===== src/rtl/gpio_pkg.sv =====
// Shared definitions for the APB GPIO bank.
// Register offsets, APB FSM encoding, data width.
package gpio_pkg;

  localparam int DATA_W = 32;

  localparam logic [7:0] OFF_OUT  = 8'h00;
  localparam logic [7:0] OFF_DIR  = 8'h04;
  localparam logic [7:0] OFF_IN   = 8'h08;
  localparam logic [7:0] OFF_SET  = 8'h0C;
  localparam logic [7:0] OFF_CLR  = 8'h10;
  localparam logic [7:0] OFF_IEN  = 8'h14;
  localparam logic [7:0] OFF_IST  = 8'h18;

  typedef enum logic [1:0] {
    S_IDLE   = 2'd0,
    S_ACCESS = 2'd1,
    S_DONE   = 2'd2
  } state_t;

endpackage


===== src/rtl/gpio_sync.sv =====
// Multi-stage flop chain bringing async pins into clk.
// Async active-high reset clears every stage.
module gpio_sync #(
  parameter int WIDTH  = 8,
  parameter int STAGES = 2
) (
  input  logic             clk,
  input  logic             reset,
  input  logic [WIDTH-1:0] d,
  output logic [WIDTH-1:0] q
);

  logic [WIDTH-1:0] ff [STAGES];

  always_ff @(posedge clk or posedge reset) begin
    if (reset) begin
      for (int i = 0; i < STAGES; i++)
        ff[i] <= '0;
    end else begin
      ff[0] <= d;
      for (int i = 1; i < STAGES; i++)
        ff[i] <= ff[i-1];
    end
  end

  assign q = ff[STAGES-1];

endmodule


===== src/rtl/apb_gpio_bank.sv =====
// APB slave GPIO bank: OUT/DIR/IN/SET/CLR, wait states.
// Edge interrupts built only with macro GPIO_IRQ_EN.
module apb_gpio_bank
  import gpio_pkg::*;
#(
  parameter int          WIDTH       = 8,
  parameter logic [31:0] BASE_ADDR   = 32'h8000_0000,
  parameter logic [31:0] RESET_OUT   = 32'h80,
  parameter logic [31:0] RESET_DIR   = 32'hFF,
  parameter int          WAIT_STATES = 0,
  parameter int          SYNC_STAGES = 2
) (
  input  logic              clk,
  input  logic              reset,
  input  logic              psel,
  input  logic              penable,
  input  logic              pwrite,
  input  logic [31:0]       paddr,
  input  logic [31:0]       pwdata,
  output logic [31:0]       prdata,
  output logic              pready,
  output logic              pslverr,
  input  logic [WIDTH-1:0]  gpio_in,
  output logic [WIDTH-1:0]  gpio_out,
  output logic [WIDTH-1:0]  gpio_oe,
  output logic              irq
);

  state_t state, state_nx;
  logic [3:0] cnt, cnt_nx;
  logic rdy_nx, serr_nx, commit, wr_en, err;
  logic [DATA_W-1:0] rdata_nx, rd;
  logic [WIDTH-1:0] out_q, dir_q, in_sync, wd;
  logic [7:0] off;
  logic sel_out, sel_dir, sel_in, sel_set, sel_clr;
  logic sel_ien, sel_ist;

  gpio_sync #(
    .WIDTH  (WIDTH),
    .STAGES (SYNC_STAGES)
  ) u_sync (
    .clk   (clk),
    .reset (reset),
    .d     (gpio_in),
    .q     (in_sync)
  );

  assign off     = paddr[7:0];
  assign wd      = pwdata[WIDTH-1:0];
  assign sel_out = (off == OFF_OUT);
  assign sel_dir = (off == OFF_DIR);
  assign sel_in  = (off == OFF_IN);
  assign sel_set = (off == OFF_SET);
  assign sel_clr = (off == OFF_CLR);
  assign sel_ien = (off == OFF_IEN);
  assign sel_ist = (off == OFF_IST);

`ifdef GPIO_IRQ_EN
  logic [WIDTH-1:0] ien_q, ist_q, in_prev;
`endif

  always_comb begin
    rd  = '0;
    err = 1'b0;
    unique case (1'b1)
      sel_out: rd[WIDTH-1:0] = out_q;
      sel_dir: rd[WIDTH-1:0] = dir_q;
      sel_in: begin
        rd[WIDTH-1:0] = in_sync;
        err = pwrite;
      end
      sel_set, sel_clr: rd = '0;
`ifdef GPIO_IRQ_EN
      sel_ien: rd[WIDTH-1:0] = ien_q;
      sel_ist: rd[WIDTH-1:0] = ist_q;
`endif
      default: err = 1'b1;
    endcase
    if (paddr[31:8] != BASE_ADDR[31:8] ||
        paddr[1:0] != 2'b00)
      err = 1'b1;
  end

  always_comb begin
    state_nx = state;
    cnt_nx   = cnt;
    rdy_nx   = 1'b0;
    rdata_nx = '0;
    serr_nx  = 1'b0;
    commit   = 1'b0;
    unique case (state)
      S_IDLE: begin
        if (psel && !penable) begin
          state_nx = S_ACCESS;
          cnt_nx   = 4'(WAIT_STATES);
          if (WAIT_STATES == 0) begin
            rdy_nx   = 1'b1;
            rdata_nx = err ? '0 : rd;
            serr_nx  = err;
          end
        end
      end
      S_ACCESS: begin
        if (!psel) begin
          state_nx = S_IDLE;
        end else if (pready) begin
          if (penable) begin
            commit   = 1'b1;
            state_nx = S_DONE;
          end else begin
            rdy_nx   = 1'b1;
            rdata_nx = prdata;
            serr_nx  = pslverr;
          end
        end else if (cnt != 4'd0) begin
          cnt_nx = cnt - 4'd1;
          if (cnt == 4'd1) begin
            rdy_nx   = 1'b1;
            rdata_nx = err ? '0 : rd;
            serr_nx  = err;
          end
        end
      end
      S_DONE:  state_nx = S_IDLE;
      default: state_nx = S_IDLE;
    endcase
  end

  always_ff @(posedge clk or posedge reset) begin
    if (reset) begin
      state   <= S_IDLE;
      cnt     <= '0;
      pready  <= 1'b0;
      prdata  <= '0;
      pslverr <= 1'b0;
    end else begin
      state   <= state_nx;
      cnt     <= cnt_nx;
      pready  <= rdy_nx;
      prdata  <= rdata_nx;
      pslverr <= serr_nx;
    end
  end

  // error decision was latched with pready; trust it
  assign wr_en = commit && pwrite && !pslverr;

  always_ff @(posedge clk or posedge reset) begin
    if (reset) begin
      out_q <= RESET_OUT[WIDTH-1:0];
      dir_q <= RESET_DIR[WIDTH-1:0];
    end else if (wr_en) begin
      unique case (1'b1)
        sel_out: out_q <= wd;
        sel_dir: dir_q <= wd;
        sel_set: out_q <= out_q | wd;
        sel_clr: out_q <= out_q & ~wd;
        default: ;
      endcase
    end
  end

  assign gpio_out = out_q;
  assign gpio_oe  = dir_q;

`ifdef GPIO_IRQ_EN
  logic [WIDTH-1:0] rise, w1c;

  assign rise = in_sync & ~in_prev & ien_q;
  assign w1c  = (wr_en && sel_ist) ? wd : '0;

  always_ff @(posedge clk or posedge reset) begin
    if (reset) begin
      ien_q   <= '0;
      ist_q   <= '0;
      in_prev <= '0;
      irq     <= 1'b0;
    end else begin
      in_prev <= in_sync;
      if (wr_en && sel_ien)
        ien_q <= wd;
      // a fresh edge outranks a same-cycle clear
      ist_q <= (ist_q & ~w1c) | rise;
      irq   <= |(ist_q & ien_q);
    end
  end
`else
  assign irq = 1'b0;
`endif

  logic unused_ok;
  assign unused_ok = &{1'b0, pwdata, sel_ien, sel_ist};

endmodule


===== config.mk =====
export PLATFORM = ihp-sg13g2
export DESIGN_NAME = apb_gpio_bank
export DESIGN_NICKNAME = d
export VERILOG_FILES = /design/src/rtl/gpio_pkg.sv /design/src/rtl/gpio_sync.sv /design/src/rtl/apb_gpio_bank.sv
export SDC_FILE = /design/constraint.sdc
export NUM_CORES = 1
export LEC_CHECK = 0
export ABC_AREA = 1
export BUFFER_PORTS_ARGS = -buffer_cell sg13g2_buf_4
export CAP_MARGIN = 10
export CORE_ASPECT_RATIO = 1.2
export CORE_UTILIZATION = 53
export CTS_BUF_LIST = sg13g2_buf_8
export DETAILED_ROUTE_END_ITERATION = 7
export MAX_ROUTING_LAYER = Metal4
export PLACE_DENSITY = 0.89
export SLEW_MARGIN = 10
export SYNTH_ARGS = -nofsm -noshare
export SYNTH_HDL_FRONTEND = slang
export SYNTH_SLANG_ARGS = --single-unit

===== constraint.sdc =====
create_clock -name clk -period 2.3 [get_ports clk]
set_input_delay 0.115 -clock clk [delete_from_list [all_inputs] [get_ports clk]]
set_output_delay 0.115 -clock clk [all_outputs]
set_load 0.02 [all_outputs]

===== ihp-sg13g2_excerpts/config.mk =====
# Some lines of ihp-sg13g2/config.mk
# The design's config.mk overrides what is set with ?=.
export DONT_USE_CELLS += \
sg13g2_lgcp_1 \
sg13g2_sighold \
sg13g2_slgcp_1 \
sg13g2_dfrbp_2
export IO_PLACER_V ?= Metal2
export IO_PLACER_H ?= Metal3
export MIN_ROUTING_LAYER    ?= Metal2
export MAX_ROUTING_LAYER    ?= Metal5

===== ihp-sg13g2_excerpts/tech.lef =====
# Some lines of ihp-sg13g2/lef/sg13g2_tech.lef
LAYER Metal1
  TYPE ROUTING ;
  DIRECTION HORIZONTAL ;
  PITCH 0.42 ;
  WIDTH 0.16 ;
END Metal1
LAYER Metal2
  TYPE ROUTING ;
  DIRECTION VERTICAL ;
  PITCH 0.48 ;
  WIDTH 0.20 ;
END Metal2
LAYER Metal3
  TYPE ROUTING ;
  DIRECTION HORIZONTAL ;
  PITCH 0.42 ;
  WIDTH 0.20 ;
END Metal3
LAYER Metal4
  TYPE ROUTING ;
  DIRECTION VERTICAL ;
  PITCH 0.48 ;
  WIDTH 0.20 ;
END Metal4
LAYER Metal5
  TYPE ROUTING ;
  DIRECTION HORIZONTAL ;
  PITCH 0.42 ;
  WIDTH 0.20 ;
END Metal5
# Some lines of ihp-sg13g2/lef/sg13g2_stdcell.lef
SITE CoreSite
  CLASS CORE ;
  SIZE 0.48 BY 3.78 ;
END CoreSite

===== ihp-sg13g2_excerpts/setRC.tcl =====
# Some lines of ihp-sg13g2/setRC.tcl
# Resistance in kohm and capacitance in pF, per um of wire. Final timing uses extracted values instead.
set_layer_rc -layer Metal2 -resistance 2.53519E-03 -capacitance 1.69121E-04
set_layer_rc -layer Metal3 -resistance 1.54329E-03 -capacitance 1.82832E-04
set_layer_rc -layer Metal4 -resistance 6.31424E-04 -capacitance 1.66454E-04
set_layer_rc -layer Metal5 -resistance 6.84051E-04 -capacitance 8.57431E-05
set_wire_rc -signal -resistance 2.07259E-03 -capacitance 1.73072E-04
set_wire_rc -clock -resistance 2.48603E-03 -capacitance 1.44812E-04

===== ihp-sg13g2_excerpts/cells.lib =====
/* An excerpt, not the whole library; the values are those that the flow read. It holds, for a
   selection of cell families, the type with the most instances after synthesis of run 1. Some cells
   of the worst setup path after layout of run 1 are included. Some of that path's arcs have their
   delay table, with only the index points near the path's slews and loads. Where several tables fit
   an arc's edges, the slowest sets its delay; tables that set no delay on this path are left out.
   Further tables are examples, with their first few index points only. Other cells, attributes and
   tables are omitted. */
/* ihp-sg13g2/lib/sg13g2_stdcell_typ_1p20V_25C.lib */
library (sg13g2_stdcell_typ_1p20V_25C) {
  delay_model : table_lookup;
  capacitive_load_unit (1,pf);
  leakage_power_unit : "1pW";
  time_unit : "1ns";
  voltage_unit : "1V";
  input_threshold_pct_fall : 50;
  input_threshold_pct_rise : 50;
  nom_temperature : 25;
  nom_voltage : 1.2;
  output_threshold_pct_fall : 50;
  output_threshold_pct_rise : 50;
  slew_lower_threshold_pct_fall : 20;
  slew_lower_threshold_pct_rise : 20;
  slew_upper_threshold_pct_fall : 80;
  slew_upper_threshold_pct_rise : 80;
  operating_conditions (sg13g2_stdcell_typ_1p20V_25C) {
    process : 1;
    temperature : 25;
    voltage : 1.2;
  }
  power_lut_template (POWER_7x7ds1) {
    variable_1 : input_transition_time;
    variable_2 : total_output_net_capacitance;
  }
  lu_table_template (TIMING_DELAY_7x7ds1) {
    variable_1 : input_net_transition;
    variable_2 : total_output_net_capacitance;
  }
  power_lut_template (passive_POWER_7x1ds1) {
    variable_1 : input_transition_time;
  }
  cell (sg13g2_buf_1) {
    area : 7.2576;
    pin (X) {
      direction : "output";
      function : "A";
      timing () {
        related_pin : "A";
        timing_sense : positive_unate;
        timing_type : combinational;
        cell_rise (TIMING_DELAY_7x7ds1) {
          index_1 ("0.0186, 0.0966, 0.174, 0.3294");
          index_2 ("0.0234, 0.039, 0.0648");
          values ( \
            "0.115315, 0.158891, 0.230819", \
            "0.149228, 0.192875, 0.26469", \
            "0.170779, 0.214343, 0.286279", \
            "0.202704, 0.246186, 0.317797" \
          );
        }
      }
    }
    pin (A) {
      direction : "input";
      capacitance : 0.00226339;
    }
  }
  cell (sg13g2_dfrbpq_1) {
    area : 48.9888;
    cell_leakage_power : 510.516;
    pin (Q) {
      direction : "output";
      function : "IQ";
      timing () {
        related_pin : "CLK";
        timing_sense : non_unate;
        timing_type : rising_edge;
        cell_rise (TIMING_DELAY_7x7ds1) {
          index_1 ("0.0186, 0.0966");
          index_2 ("0.001, 0.0234");
          values ( \
            "0.156312, 0.221556", \
            "0.193883, 0.259702" \
          );
        }
      }
    }
    pin (CLK) {
      direction : "input";
      capacitance : 0.00276968;
      internal_power () {
        rise_power (passive_POWER_7x1ds1) {
          index_1 ("0.0186, 0.0966, 0.174");
          values ( \
            "0.0110468, 0.0106605, 0.0106869" \
          );
        }
      }
    }
    pin (D) {
      direction : "input";
      capacitance : 0.00141962;
    }
    pin (RESET_B) {
      direction : "input";
      capacitance : 0.00508666;
    }
    ff (IQ,IQN) {
      clear : "RESET_B'";
      clocked_on : "CLK";
      next_state : "D";
    }
  }
  cell (sg13g2_inv_1) {
    area : 5.4432;
    cell_leakage_power : 63.0032;
    pin (Y) {
      direction : "output";
      function : "!(A)";
    }
    pin (A) {
      direction : "input";
      capacitance : 0.00286745;
    }
  }
  cell (sg13g2_nand2_1) {
    area : 7.2576;
    cell_leakage_power : 81.2456;
    pin (Y) {
      direction : "output";
      function : "!(A*B)";
      timing () {
        related_pin : "A";
        timing_sense : negative_unate;
        timing_type : combinational;
        cell_fall (TIMING_DELAY_7x7ds1) {
          index_1 ("0.0966, 0.174");
          index_2 ("0.001, 0.0234");
          values ( \
            "0.0529312, 0.165599", \
            "0.0657727, 0.201198" \
          );
        }
      }
      internal_power () {
        related_pin : "B";
        rise_power (POWER_7x7ds1) {
          index_1 ("0.0186, 0.0966, 0.174");
          index_2 ("0.001, 0.0234");
          values ( \
            "0.00191815, 0.00206323", \
            "0.00176814, 0.00192937", \
            "0.00188254, 0.00186873" \
          );
        }
      }
    }
    pin (A) {
      direction : "input";
      capacitance : 0.00288593;
    }
    pin (B) {
      direction : "input";
      capacitance : 0.00297812;
    }
  }
  cell (sg13g2_nor2_2) {
    area : 10.8864;
    pin (Y) {
      direction : "output";
      function : "!(A+B)";
      timing () {
        related_pin : "B";
        timing_sense : negative_unate;
        timing_type : combinational;
        cell_rise (TIMING_DELAY_7x7ds1) {
          index_1 ("0.0186, 0.0966");
          index_2 ("0.001, 0.0234, 0.039");
          values ( \
            "0.0310609, 0.0993172, 0.144975", \
            "0.0515849, 0.133242, 0.179925" \
          );
        }
      }
    }
    pin (A) {
      direction : "input";
      capacitance : 0.00580332;
    }
    pin (B) {
      direction : "input";
      capacitance : 0.00560432;
    }
  }
  cell (sg13g2_o21ai_1) {
    area : 9.072;
    pin (Y) {
      direction : "output";
      function : "!((A1+A2)*B1)";
      timing () {
        related_pin : "B1";
        timing_sense : negative_unate;
        timing_type : combinational;
        when : "(!A1 * A2)";
        cell_rise (TIMING_DELAY_7x7ds1) {
          index_1 ("0.0186, 0.0966");
          index_2 ("0.001, 0.0234");
          values ( \
            "0.0262113, 0.103863", \
            "0.049992, 0.147256" \
          );
        }
      }
    }
    pin (A1) {
      direction : "input";
      capacitance : 0.00337155;
    }
    pin (A2) {
      direction : "input";
      capacitance : 0.0033406;
    }
    pin (B1) {
      direction : "input";
      capacitance : 0.00320963;
    }
  }
}

=== After elaboration in Yosys (flattened, before gate mapping) ===
Cells that the tools add are included.

* Equality and inequality tests: 14
* Reduce and logical (&&, ||, !) cells: 17
* Add/sub/neg operators: 1
* Bitwise operators: 3
* Multiplexer cells: 40

{| class="wikitable"
|+ Operators by type and width
! cell !! number
|-
| $mux 32 || 3
|-
| $pmux 32 s2 || 1
|-
| $pmux 8 s3 || 2
|-
| $mux 8 || 4
|-
| $ne 24x24->1 const B || 1
|-
| $mux 1 || 17
|-
| $eq 8x4->1 const B || 2
|-
| $mux 4 || 4
|-
| $and 8x8->8 || 1
|-
| $eq 8x3->1 const B || 1
|-
| $eq 8x5->1 const B || 1
|-
| $logic_not 8->1 || 1
|-
| $mux 2 || 4
|-
| $ne 2x2->1 const B || 4
|-
| $not 8->8 || 1
|-
| $or 8x8->8 || 1
|-
| $pmux 4 s2 || 1
|-
| $ne 3x3->1 const B || 2
|-
| $pmux 1 s2 || 3
|-
| $reduce_and 5->1 || 1
|-
| $eq 4x1->1 const B || 1
|-
| $ne 4x4->1 const B || 1
|-
| $pmux 2 s2 || 1
|-
| $reduce_and 2->1 || 2
|-
| 11 further kinds || 15
|}

* Input bits: 77
* Register bits after elaboration: 72
* Output and inout port bits: 51

=== Depth between registers and ports, before layout ===
Gate-level depths: netlist of run 1.

* Depth after elaboration: 10
* Mapped depth: 11
* Mapped depth without buffers: 10

=== Modules after synthesis ===
Synthesis of run 1 repeated with hierarchy kept, for this count alone.

* Cells, all modules: 352
* Area total of the unflattened synthesis: 4739.2 um^2

{| class="wikitable"
|+ By module, submodules not included
! module !! instances !! area each (um^2) !! cells each !! seq. area each (um^2)
|-
| apb_gpio_bank || 1 || 3890.1 || 327 || 1567.6
|-
| gpio_sync || 1 || 849.1 || 25 || 783.8
|}

=== Worst setup path after synthesis of run 1 ===
Ideal clock, no wire load.

* Path type: input to register
* Start: input paddr[0]
* End: register out_q[0] (netlist: gpio_out[0])
* Cell stages on the path: 9
* Required time: 2174 ps
* Arrival time: 981 ps
* Path slack: 1192 ps
* Path buffers: 2
* Setup time: 126 ps
* Path through: nor3_2 nand3_1 buf_4 nand2_2 nor2b_1 nor2b_2 buf_8 nand2_1 o21ai_1

* Longest elaborated chain between the ends: 3

{| class="wikitable"
|+ Ends and longest elaborated chain
! item !! line !! text
|-
| from (decl) || apb_gpio_bank.sv:18 || <nowiki>input logic [31:0] paddr,</nowiki>
|-
| $eq 8x4->1, or another cell as far along || apb_gpio_bank.sv:53 || <nowiki>assign sel_set = (off == OFF_SET);</nowiki>
|-
| $reduce_bool 3->1 (no line) || -- ||
|-
| $reduce_and 2->1 (no line) || -- ||
|-
| to (signal assigned) || apb_gpio_bank.sv:150 || <nowiki>out_q <= RESET_OUT[WIDTH-1:0];</nowiki>
|-
| to (signal assigned) || apb_gpio_bank.sv:154 || <nowiki>sel_out: out_q <= wd;</nowiki>
|-
| to (signal assigned) || apb_gpio_bank.sv:156 || <nowiki>sel_set: out_q <= out_q | wd;</nowiki>
|-
| to (decl) || apb_gpio_bank.sv:33 || <nowiki>logic [WIDTH-1:0] out_q, dir_q, in_sync, wd;</nowiki>
|}

Several ways; a longest one is shown, not always the timed one.
A chain may end at the register's enable or synchronous reset.

=== Worst setup path in the final report of run 1 ===
* Start: register state[0]
* End: register out_q[3] (netlist: gpio_out[3])

* Longest elaborated chain between the ends: 5

{| class="wikitable"
|+ Ends and longest elaborated chain
! item !! line !! text
|-
| from (decl) || apb_gpio_bank.sv:29 || <nowiki>state_t state, state_nx;</nowiki>
|-
| from (signal assigned) || apb_gpio_bank.sv:137 || <nowiki>state <= state_nx;</nowiki>
|-
| $eq 2x1->1 || apb_gpio_bank.sv:91 || <nowiki>unique case (state)</nowiki>
|-
| $mux 1 || apb_gpio_bank.sv:91 ||
|-
| $logic_and 1x1->1 (2 in series) || apb_gpio_bank.sv:146 || <nowiki>assign wr_en = commit && pwrite && !pslverr;</nowiki>
|-
| $reduce_and 2->1 (no line) || -- ||
|}

No other way between the ends.

=== Use of the excerpt's cells after synthesis of run 1 ===
{| class="wikitable"
|+ Instances and area
! cell type !! number !! area of all instances (um^2)
|-
| nand2_1 || 73 || 529.8
|-
| dfrbpq_1 || 48 || 2351.5
|-
| inv_1 || 34 || 185.1
|-
| buf_1 || 31 || 225.0
|-
| o21ai_1 || 21 || 190.5
|-
| nor2_2 || 1 || 10.9
|-
| types not in the excerpt (17) || 100 || 954.4
|-
| total || 308 || 4447.1
|}

=== Slew, load and delay along the final worst setup path of run 1 ===
Extracted parasitics: loads include the wires, and delays are computed at the effective capacitance, not at the whole load.

* Path type: register to register
* Launch clock arrival: 0.1682 ns

{| class="wikitable"
|+ Arcs
! cell type !! arc !! edges !! wire delay to the input (ns) !! input transition (ns) !! fanout !! load capacitance (pF) !! arc delay (ns)
|-
| dfrbpq_1 || CLK->Q || rise->rise || 0.0000 || 0.0289 || 1 || 0.0040 || 0.1699
|-
| inv_1 || A->Y || rise->fall || 0.0000 || 0.0277 || 2 || 0.0100 || 0.0443
|-
| nor2_2 || B->Y || fall->rise || 0.0000 || 0.0372 || 7 || 0.0294 || 0.1248
|-
| nand2_1 || A->Y || rise->fall || 0.0001 || 0.1353 || 3 || 0.0098 || 0.1078
|-
| nor4_1 || D->Y || fall->rise || 0.0001 || 0.0835 || 2 || 0.0104 || 0.2048
|-
| nor2b_2 || B_N->Y || rise->rise || 0.0002 || 0.2280 || 2 || 0.0086 || 0.1772
|-
| buf_1 || A->X || rise->rise || 0.0001 || 0.0559 || 8 || 0.0328 || 0.1576
|-
| buf_1 || A->X || rise->rise || 0.0003 || 0.1393 || 8 || 0.0352 || 0.1936
|-
| nand2_1 || B->Y || rise->fall || 0.0001 || 0.1492 || 1 || 0.0050 || 0.0905
|-
| o21ai_1 || B1->Y || fall->rise || 0.0000 || 0.0540 || 1 || 0.0016 || 0.0394
|}

* Arrival time: 1.4791 ns
* Required time: 2.3412 ns
* Path slack: 0.8620 ns

==> results of run 1 <==
per-stage QoR:
stage          hold WS, ps  power (W)  area [um^2]  utilization
2_1_floorplan        147.2   0.001298         4621            -
3_3_place_gp         184.9   0.001367         5657       0.6932
3_5_place_dp         184.2   0.001376         5657       0.6932
4_1_cts              21.31   0.001852         5870       0.7192
5_1_grt              13.06   0.001904         5870       0.7192
6_report             32.94   0.001843         5870       0.7192
Yosys cell counts:
library cell and n:
a21oi_1 4, nand4_1 8, inv_1 34, nor3_1 3, nand3_1 38, nor3_2 1, buf_4 1, nor2_2 1
nor4_1 2, nor2b_1 6, o21ai_1 21, tielo 1, dfrbpq_1 48, xnor2_1 1, buf_1 31, buf_8 1
nand2_1 73, nand3b_1 7, nor2b_2 1, nand2_2 1, nor2_1 18, and2_1 2, nand2b_1 5
per-layer routing:
| metal | track usage | vias to the layer above | wire length [um] |
|---|---|---|---|
| Metal1 | - | 1185 | - |
| Metal4 | 0.001819 | 0 | 309 |
| Metal3 | 0.1117 | 54 | 3481 |
| Metal2 | 0.2450 | 967 | 5666 |
| Metal5 | - | - | 0 |
logic make-up after synthesis:
| family | Yosys count | synth area share |
|---|---|---|
| DFF | 48 | 0.5288 |
| xor gates and xnor gates | 1 | 0.003264 |
| other | 1 | 0.001632 |
| buffers and inverters | 67 | 0.1008 |
| and+or+nand+nor | 166 | 0.3146 |
| AOI/OAI and AO/OA | 25 | 0.05100 |
worst paths after layout:
path                              startpoint             to  slack [ps]  cells past startpoint
max in group asynchronous              reset     gpio_oe[2]        1510                      4
worst max-delay path                state[0]    gpio_out[3]         860                      9
worst max register to register      state[0]    gpio_out[3]         860                      9
worst min register to register  u_sync.ff[8]    u_sync.q[0]         190                      0
min in group asynchronous              reset    u_sync.q[1]         270                      2
worst min-delay path              gpio_in[6]  u_sync.ff[14]          30                      1
layout make-up:
| type | count | area [um^2] | area share |
|---|---|---|---|
| Clock buffer | 9 | 212.3 | 0.03617 |
| Inverter | 34 | 185.1 | 0.03153 |
| Multi-Input combinational cell | 192 | 1640 | 0.2794 |
| Sequential cell | 48 | 2351 | 0.4006 |
| Tie cell | 25 | 181.4 | 0.03091 |
| Timing Repair Buffer | 101 | 1299 | 0.2213 |
state kept, by name (all words and copies together), names as in the netlist:
name,count
gpio_out,8
prdata,8
u_sync.q,8
pslverr,1
pready,1
state,2
gpio_oe,8
cnt,4
u_sync.ff,8
worst reg2reg max path, stage by stage, from the launching register on:
cell and delay, ps:
dfrbpq_1 170, inv_1 40, nor2_2 120, nand2_1 110
nor4_1 200, nor2b_2 180, buf_1 160, buf_1 190
nand2_1 90, o21ai_1 40
power by group through the flow:
stage               Sequential, W  Clock [W]  Combinational [W]
finish                    0.00118   0.000473           0.000191
global route              0.00118   0.000513           0.000211
CTS                       0.00118   0.000485           0.000189
detailed placement        0.00119          0           0.000189
global placement          0.00119          0           0.000180
floorplan                 0.00119          0           0.000113
==> flow_summary.yaml, run 1 <==
status:
  status: "completed"
power:
  p_comb_frac: 0.104
  seq_power_share: 0.639
  powerDensity_mw_per_mm2: 313.9
  p_leak_nw: 185.3
  intPower_w: 0.001534
  swShare: 0.1676
  clkPwrFrac: 0.257
  switchingPower_w: 0.0003089
  ir_drop_mv: 1.926
synthesis:
  synth_top_area_cell: "dfrbpq_1"
  ys_warn_count: 1
  yosysTopAreaCellShare: 0.5288
  synth-seq-cells: 48
  ys_types: 23
  synthCells: 308
  synthesis.area_mm2: 0.004447
  avgSynthCellArea_um2: 14.44
  synthTopCellsByArea: "dfrbpq_1 (53%), nand2_1 (12%), nand3_1 (7.8%)"
  yosysSeqAreaShare: 0.5288
grt:
  grt_use_total: 0.1187
  antenna_found_initial: 0
  overflow: 0
  grt_pass1_vias: 2241
  grt_pass1_wl_mm: 14.78
  grt_start_max_net_pins: 9
drt:
  antenna_left: 0
  drc: 0
  drt_first_pass_iters: 4
  wl_per_cell_um: 23.12
  vias: 2206
  drt-vias-per-instance: 5.394
  routed_wl_mm: 9.457
  drt_iter0_drc: 133
worst_hold_path:
  hold_class: "primary input to flop"
place:
  portBuffers: 78
  dp_cells: 400
  post-place-ws_ps: 867.8
  post-dp-hpwl_mm: 8.134
  gp_congestion: 0.6674
critical_path:
  crit_required_ps: 2340
  cp_max_fo: 8
  critPathBufInv: 3
  crit_family: "simple AND/OR/NAND/NOR gates"
  crit_arrival_ps: 1480
  start_kind: "flop"
  crit_chain: "inv_1, nor2_2, nand2_1, nor4_1, nor2b_2, buf_1, buf_1, nand2_1, o21ai_1"
  slowest_delay_ps: 200
  critPathCaptureType: "flop"
  path_class: "flop to flop"
  cp_slowest_cell: "nor4_1"
final_layout:
  mostFrequentLayoutCells: "buf_4 (78), nand2_1 (73), dfrbpq_1 (48)"
  antennaDiodeCount: 0
  final_nets: 488
  fillers: 377
  drive_gt1_frac: 0.2225
  final_common_cell: "buf_4"
  synthToLayoutAreaGrowth_pct: 31.99
  final_cell_count_no_fill: 409
sta:
  grt_setup_unrepaired: "no"
  period_needed_ps: 1438
  drv_fanout: 0
  layout_setup_ws_ps: 862.1
  setup-violations-final: 0
  max_freq_ghz: 0.6954
  fin_crit_sh: 0.6252
  tightest_slew_ps: 274.4
  hold_violations: 0
  slew_viol_final: 0
  slew_headroom: 0.8906
  finClkSkew_ps: 2.553
  setup_tns_ps: 0
floorplan:
  dieArea_mm2: 0.01605
  die_x_um: 118.6
  n_tap_cell: 0
  dieHeight_um: 135.3
  ioPinCount: 128
  core-area_mm2: 0.008161
  initial_core_util: 0.5449
  rows: 26
clock_tree:
  root_buffer: "buf_8"
  tritoncts: "done"
  cts_buffers: 9
  clkTransAtPathRegs_ps: 30
  insertion_delay_ps: 170
  cts_sinks: 48
  ctsHtreeMaxLevel: 3
  post_cts_resized: 0
  cts_hold_buffers: 0
  cts_setup_buffers: 0
  clockBufferDepth: 2
run:
  max_cap_violations: 0
(Power assumes the default switching activity.)
==> run 2: changes to the inputs <==
Settings changed: CORE_UTILIZATION 53 to 44, PLACE_DENSITY 0.89 to 0.79.
Clock period 2.3 ns to 1.27 ns, I/O delays scaled along.
==> run 2 against run 1 <==
Register-to-register slack lost 740 ps; cell count grew 4.2%; global-route usage decreased by 2.1 points; maximum frequency up 26%; flip-flop and latch count did not move; critical endpoint is now prdata[0]; largest power group unchanged.
==> flow_summary.yaml, run 2 (synthesis gave the netlist of run 1 again) <==
status:
  status: "completed"
grt:
  grt_pass1_wl_mm: 14.65
  overflow: 0
  grt_pass1_vias: 2239
  grt_start_max_net_pins: 9
  grt_use_total: 0.09809
  antenna_found_initial: 0
critical_path:
  worst-r2r-cell-count: 10
  start_kind: "flop"
  slowest_delay_ps: 170
  crit_arrival_ps: 1190
  critPathCaptureType: "flop"
  critPathBufInv: 4
  cp_max_fo: 8
  crit_chain: "inv_1, nor2_2, nand2_1, buf_1, inv_1, nand3_1, nand2_1, buf_1, nand4_1, nand2_1"
  cp_slowest_cell: "dfrbpq_1"
  cpMostUsedCell: "nand2_1"
  cp_num_cells: 10
  crit_family: "simple AND/OR/NAND/NOR gates"
  path_class: "flop to flop"
  crit_required_ps: 1320
worst_hold_path:
  hold_depth: 2
  hold_class: "primary input to flop"
drt:
  wl_metal3_mm: 3.848
  vias: 2153
  drc: 0
  routed_wl_mm: 9.430
  metal2_length_mm: 5.359
  wl_per_cell_um: 22.14
  wl_metal4_um: 222
  drt-vias-per-instance: 5.054
  drt_iter0_drc: 94
  antenna_left: 0
  drt_first_pass_iters: 4
final_layout:
  drive_gt1_frac: 0.2347
  final_common_cell: "buf_4"
  antennaDiodeCount: 0
  mostFrequentLayoutCells: "buf_4 (79), nand2_1 (71), dfrbpq_1 (48)"
  fillers: 522
  synthToLayoutAreaGrowth_pct: 37.17
  final_nets: 505
sta:
  fin_crit_sh: 0.9019
  setup-violations-final: 0
  tightest_slew_ps: 217.2
  slew_viol_final: 0
  max_freq_ghz: 0.8730
  setup_tns_ps: 0
  finClkSkew_ps: 4.218
  drv_fanout: 0
  period_needed_ps: 1145
  hold_violations: 0
  layout_setup_ws_ps: 124.6
  slew_headroom: 0.9134
  grt_setup_unrepaired: "no"
clock_tree:
  clockBufferDepth: 2
  cts_buffers: 9
  insertion_delay_ps: 170
  clkTransAtPathRegs_ps: 30
  root_buffer: "buf_8"
  cts_setup_buffers: 0
  ctsHtreeMaxLevel: 3
  cts_sinks: 48
  tritoncts: "done"
floorplan:
  initial_core_util: 0.4607
  die_x_um: 126.8
  rows: 28
  core-area_mm2: 0.009653
  ioPinCount: 128
  dieArea_mm2: 0.01840
  dieHeight_um: 145.1
  n_tap_cell: 0
place:
  post-place-ws_ps: 118.3
  post-dp-hpwl_mm: 7.884
  gp_congestion: 0.6554
  portBuffers: 78
power:
  total_power_w: 0.003379
  ir_drop_mv: 9.686
  powerDensity_mw_per_mm2: 553.9
  p_leak_nw: 261.6
run:
  max_cap_violations: 0
## run 2: cell types whose count changed in the layout (fill, tap and decap cells not counted), sizes merged
cell         previous run  this run
dlygate4sd3             0         8
buf                   110       119
## run 2: per-layer routing
layer,vias up,track usage,share of wire
Metal5,-,-,0
Metal1,1220,-,-
Metal3,29,0.1052,0.41
Metal4,0,0.001506,0.024
Metal2,904,0.1855,0.57
## run 2: layout make-up
class / instances / area (um^2) / share of cell area
sequential: 48 / 2351 / 0.3855
timing repair buffer: 118 / 1511 / 0.2478
multi-input combinational: 192 / 1658 / 0.2719
tie: 25 / 181.4 / 0.02974
inverter: 34 / 185.1 / 0.03034
clock buffer: 9 / 212.3 / 0.03480
## run 2: path summary, 6_finish.rpt
kind	startpoint	end	slack, ps
worst min register to register	u_sync.ff[15]	u_sync.q[7]	190
worst min-delay path	pwdata[3]	gpio_oe[3]	50
worst max-delay path	state[0]	prdata[0]	120
max in group asynchronous	reset	gpio_oe[2]	730
min in group asynchronous	reset	prdata[2]	200
worst max register to register	state[0]	prdata[0]	120
## run 2: worst register-to-register path: cells and delay by family, from the launching register on
family | cells | stage delay (ps)
AND/OR/NAND/NOR | 6 | 510
buffers and inverters | 4 | 360
flip-flops | 1 | 170
## run 2: power breakdown
part / internal [W] / total, W / switching, W
sequential: 0.00210 / 0.00213 / 0.0000362
combinational: 0.000178 / 0.000370 / 0.000192
clock: 0.000521 / 0.000874 / 0.000354
total: 0.00280 / 0.00338 / 0.000582
## run 2: timing repair
item | 4_1_cts | 5_1_grt
resized for setup | 0 | 6
setup endpoints to repair | 0 | 12
hold buffers | 8 | 0
endpoints found under the hold margin | 8 | 0
## run 2: metrics by stage
stage | utilization | hold WS (ps) | cells | instance area, um^2
finish | 0.6320 | 54.09 | 426 | 6100
global route | 0.6320 | 47.09 | 426 | 6100
CTS | 0.6291 | 46.57 | 426 | 6073
detailed placement | 0.5936 | 155.4 | 409 | 5730
global placement | 0.5936 | 155.7 | 409 | 5730
floorplan | - | 95.73 | 332 | 4621
==> run 3: changes to the inputs <==
Settings changed: SETUP_SLACK_MARGIN set to 0.2.
==> run 3 against run 2 <==
Sequential power is essentially flat; largest cell class unchanged; clock skew is 2.0 ps lower; die area unchanged; clock power shrank 0.5%; utilization increased by 2.7 points; clock-buffer cell count stayed put; largest power group unchanged; critical endpoint is now gpio_out[6].
==> flow_summary.yaml, run 3 (synthesis gave the netlist of run 1 again) <==
status:
  status: "completed"
sta:
  setup_tns_ps: 0
  drv_fanout: 0
  tightest_slew_ps: 198.0
  slew_viol_final: 0
  setup-violations-final: 0
  grt_setup_unrepaired: "yes"
  hold_violations: 0
  fin_crit_sh: 0.8745
  finClkSkew_ps: 2.194
  layout_setup_ws_ps: 159.3
  slew_headroom: 0.9210
  max_freq_ghz: 0.9004
  period_needed_ps: 1111
worst_hold_path:
  hold_class: "primary input to flop"
floorplan:
  dieHeight_um: 145.1
  ioPinCount: 128
  initial_core_util: 0.4607
  dieArea_mm2: 0.01840
  rows: 28
  die_x_um: 126.8
  core-area_mm2: 0.009653
  n_tap_cell: 0
critical_path:
  slowest_delay_ps: 190
  start_kind: "flop"
  cp_slowest_cell: "nor2b_2"
  critPathCaptureType: "flop"
  cpMostUsedCell: "nand2_2"
  path_class: "flop to flop"
  cp_max_fo: 6
  crit_chain: "inv_2, nor2_2, nand2_2, nor4_2, buf_1, nor2b_2, buf_2, nand2_2, o21ai_1"
  crit_arrival_ps: 1160
  crit_required_ps: 1320
place:
  post-place-ws_ps: 111.6
  post-dp-hpwl_mm: 8.019
  portBuffers: 78
  gp_congestion: 0.6744
  dp_cells: 410
  placed_area_mm2: 0.005753
clock_tree:
  insertion_delay_ps: 170
  tritoncts: "done"
  root_buffer: "buf_8"
  clkTransAtPathRegs_ps: 30
  cts_sinks: 48
  ctsHtreeMaxLevel: 3
  cts_buffers: 9
  clockBufferDepth: 2
drt:
  drt_first_pass_iters: 4
  wl_per_cell_um: 22.67
  routed_wl_mm: 9.974
  antenna_left: 0
  drt-vias-per-instance: 5.186
  vias: 2282
  drc: 0
  drt_iter0_drc: 124
power:
  p_leak_nw: 248.2
  powerDensity_mw_per_mm2: 544.2
  ir_drop_mv: 5.145
final_layout:
  synthToLayoutAreaGrowth_pct: 42.96
  antennaDiodeCount: 0
  final_common_cell: "buf_4"
  final_nets: 519
  mostFrequentLayoutCells: "buf_4 (79), nand2_1 (61), dfrbpq_1 (48)"
  fin_util: 0.6586
  drive_gt1_frac: 0.2932
  final_cell_count_no_fill: 440
  final_cell_area_mm2: 0.006358
grt:
  antenna_found_initial: 0
  grt_use_total: 0.1027
  overflow: 0
  grt_pass1_wl_mm: 15.16
  grt_start_max_net_pins: 9
  grt_pass1_vias: 2286
run:
  max_cap_violations: 0
-- run 3: cell types whose count changed in the layout (fill, tap and decap cells not counted), sizes merged --
cell,previous run,this run
buf,119,133
-- run 3: area by class of cell --
cell class                 count  area, um^2
timing repair buffer         132        1687
inverter                      34       197.8
tie                           25       181.4
sequential                    48        2351
fill                         516        3295
clock buffer                   9       212.3
multi-input combinational    192        1727
-- run 3: where the power goes --
group / switching (W) / internal (W)
logic: 0.000226 / 0.000223
registers: 0.0000416 / 0.00210
clock network: 0.000350 / 0.000520
total: 0.000618 / 0.00284
-- run 3: what timing repair did --
action	4_1_cts	5_1_grt
setup endpoints to repair	26	28
setup buffers	3	10
pin swaps	2	14
hold endpoints to repair	8	0
resized for setup	12	26
hold buffers	8	0
-- run 3: final timing paths --
path                       slack, ps    startpoint           end  cells past startpoint
max in group asynchronous        710         reset        cnt[3]                      4
max reg2reg                      160      state[0]   gpio_out[6]                      9
min reg2reg                      190  u_sync.ff[9]   u_sync.q[1]                      0
min in group asynchronous        140         reset  u_sync.ff[8]                      2
min                               50     pwdata[1]    gpio_oe[1]                      2
max                              160      state[0]   gpio_out[6]                      9
-- run 3: worst max-delay path, delay by kind of cell (launching register included) --
kind                   cells  cell delay, ps
AO/OA/AOI/OAI              1              30
buffers and inverters      3             290
flip-flops                 1             180
AND/OR/NAND/NOR            5             490
-- run 3: routing by layer --
layer | up-vias | part of all wire | wire (um) | GRT usage
Metal5 | - | 0 | 0 | -
Metal3 | 36 | 0.38 | 3805 | 0.1021
Metal1 | 1252 | - | - | -
Metal4 | 0 | 0.017 | 168 | 0
Metal2 | 994 | 0.60 | 6000 | 0.2061
-- run 3: through the flow --
stage               hold WS [ps]  total power (W)
finish                     51.80         0.003460
global route               40.68         0.003581
detailed placement         155.8         0.002501
global placement           155.8         0.002483
floorplan                  95.73         0.002349
CTS                        43.41         0.003400
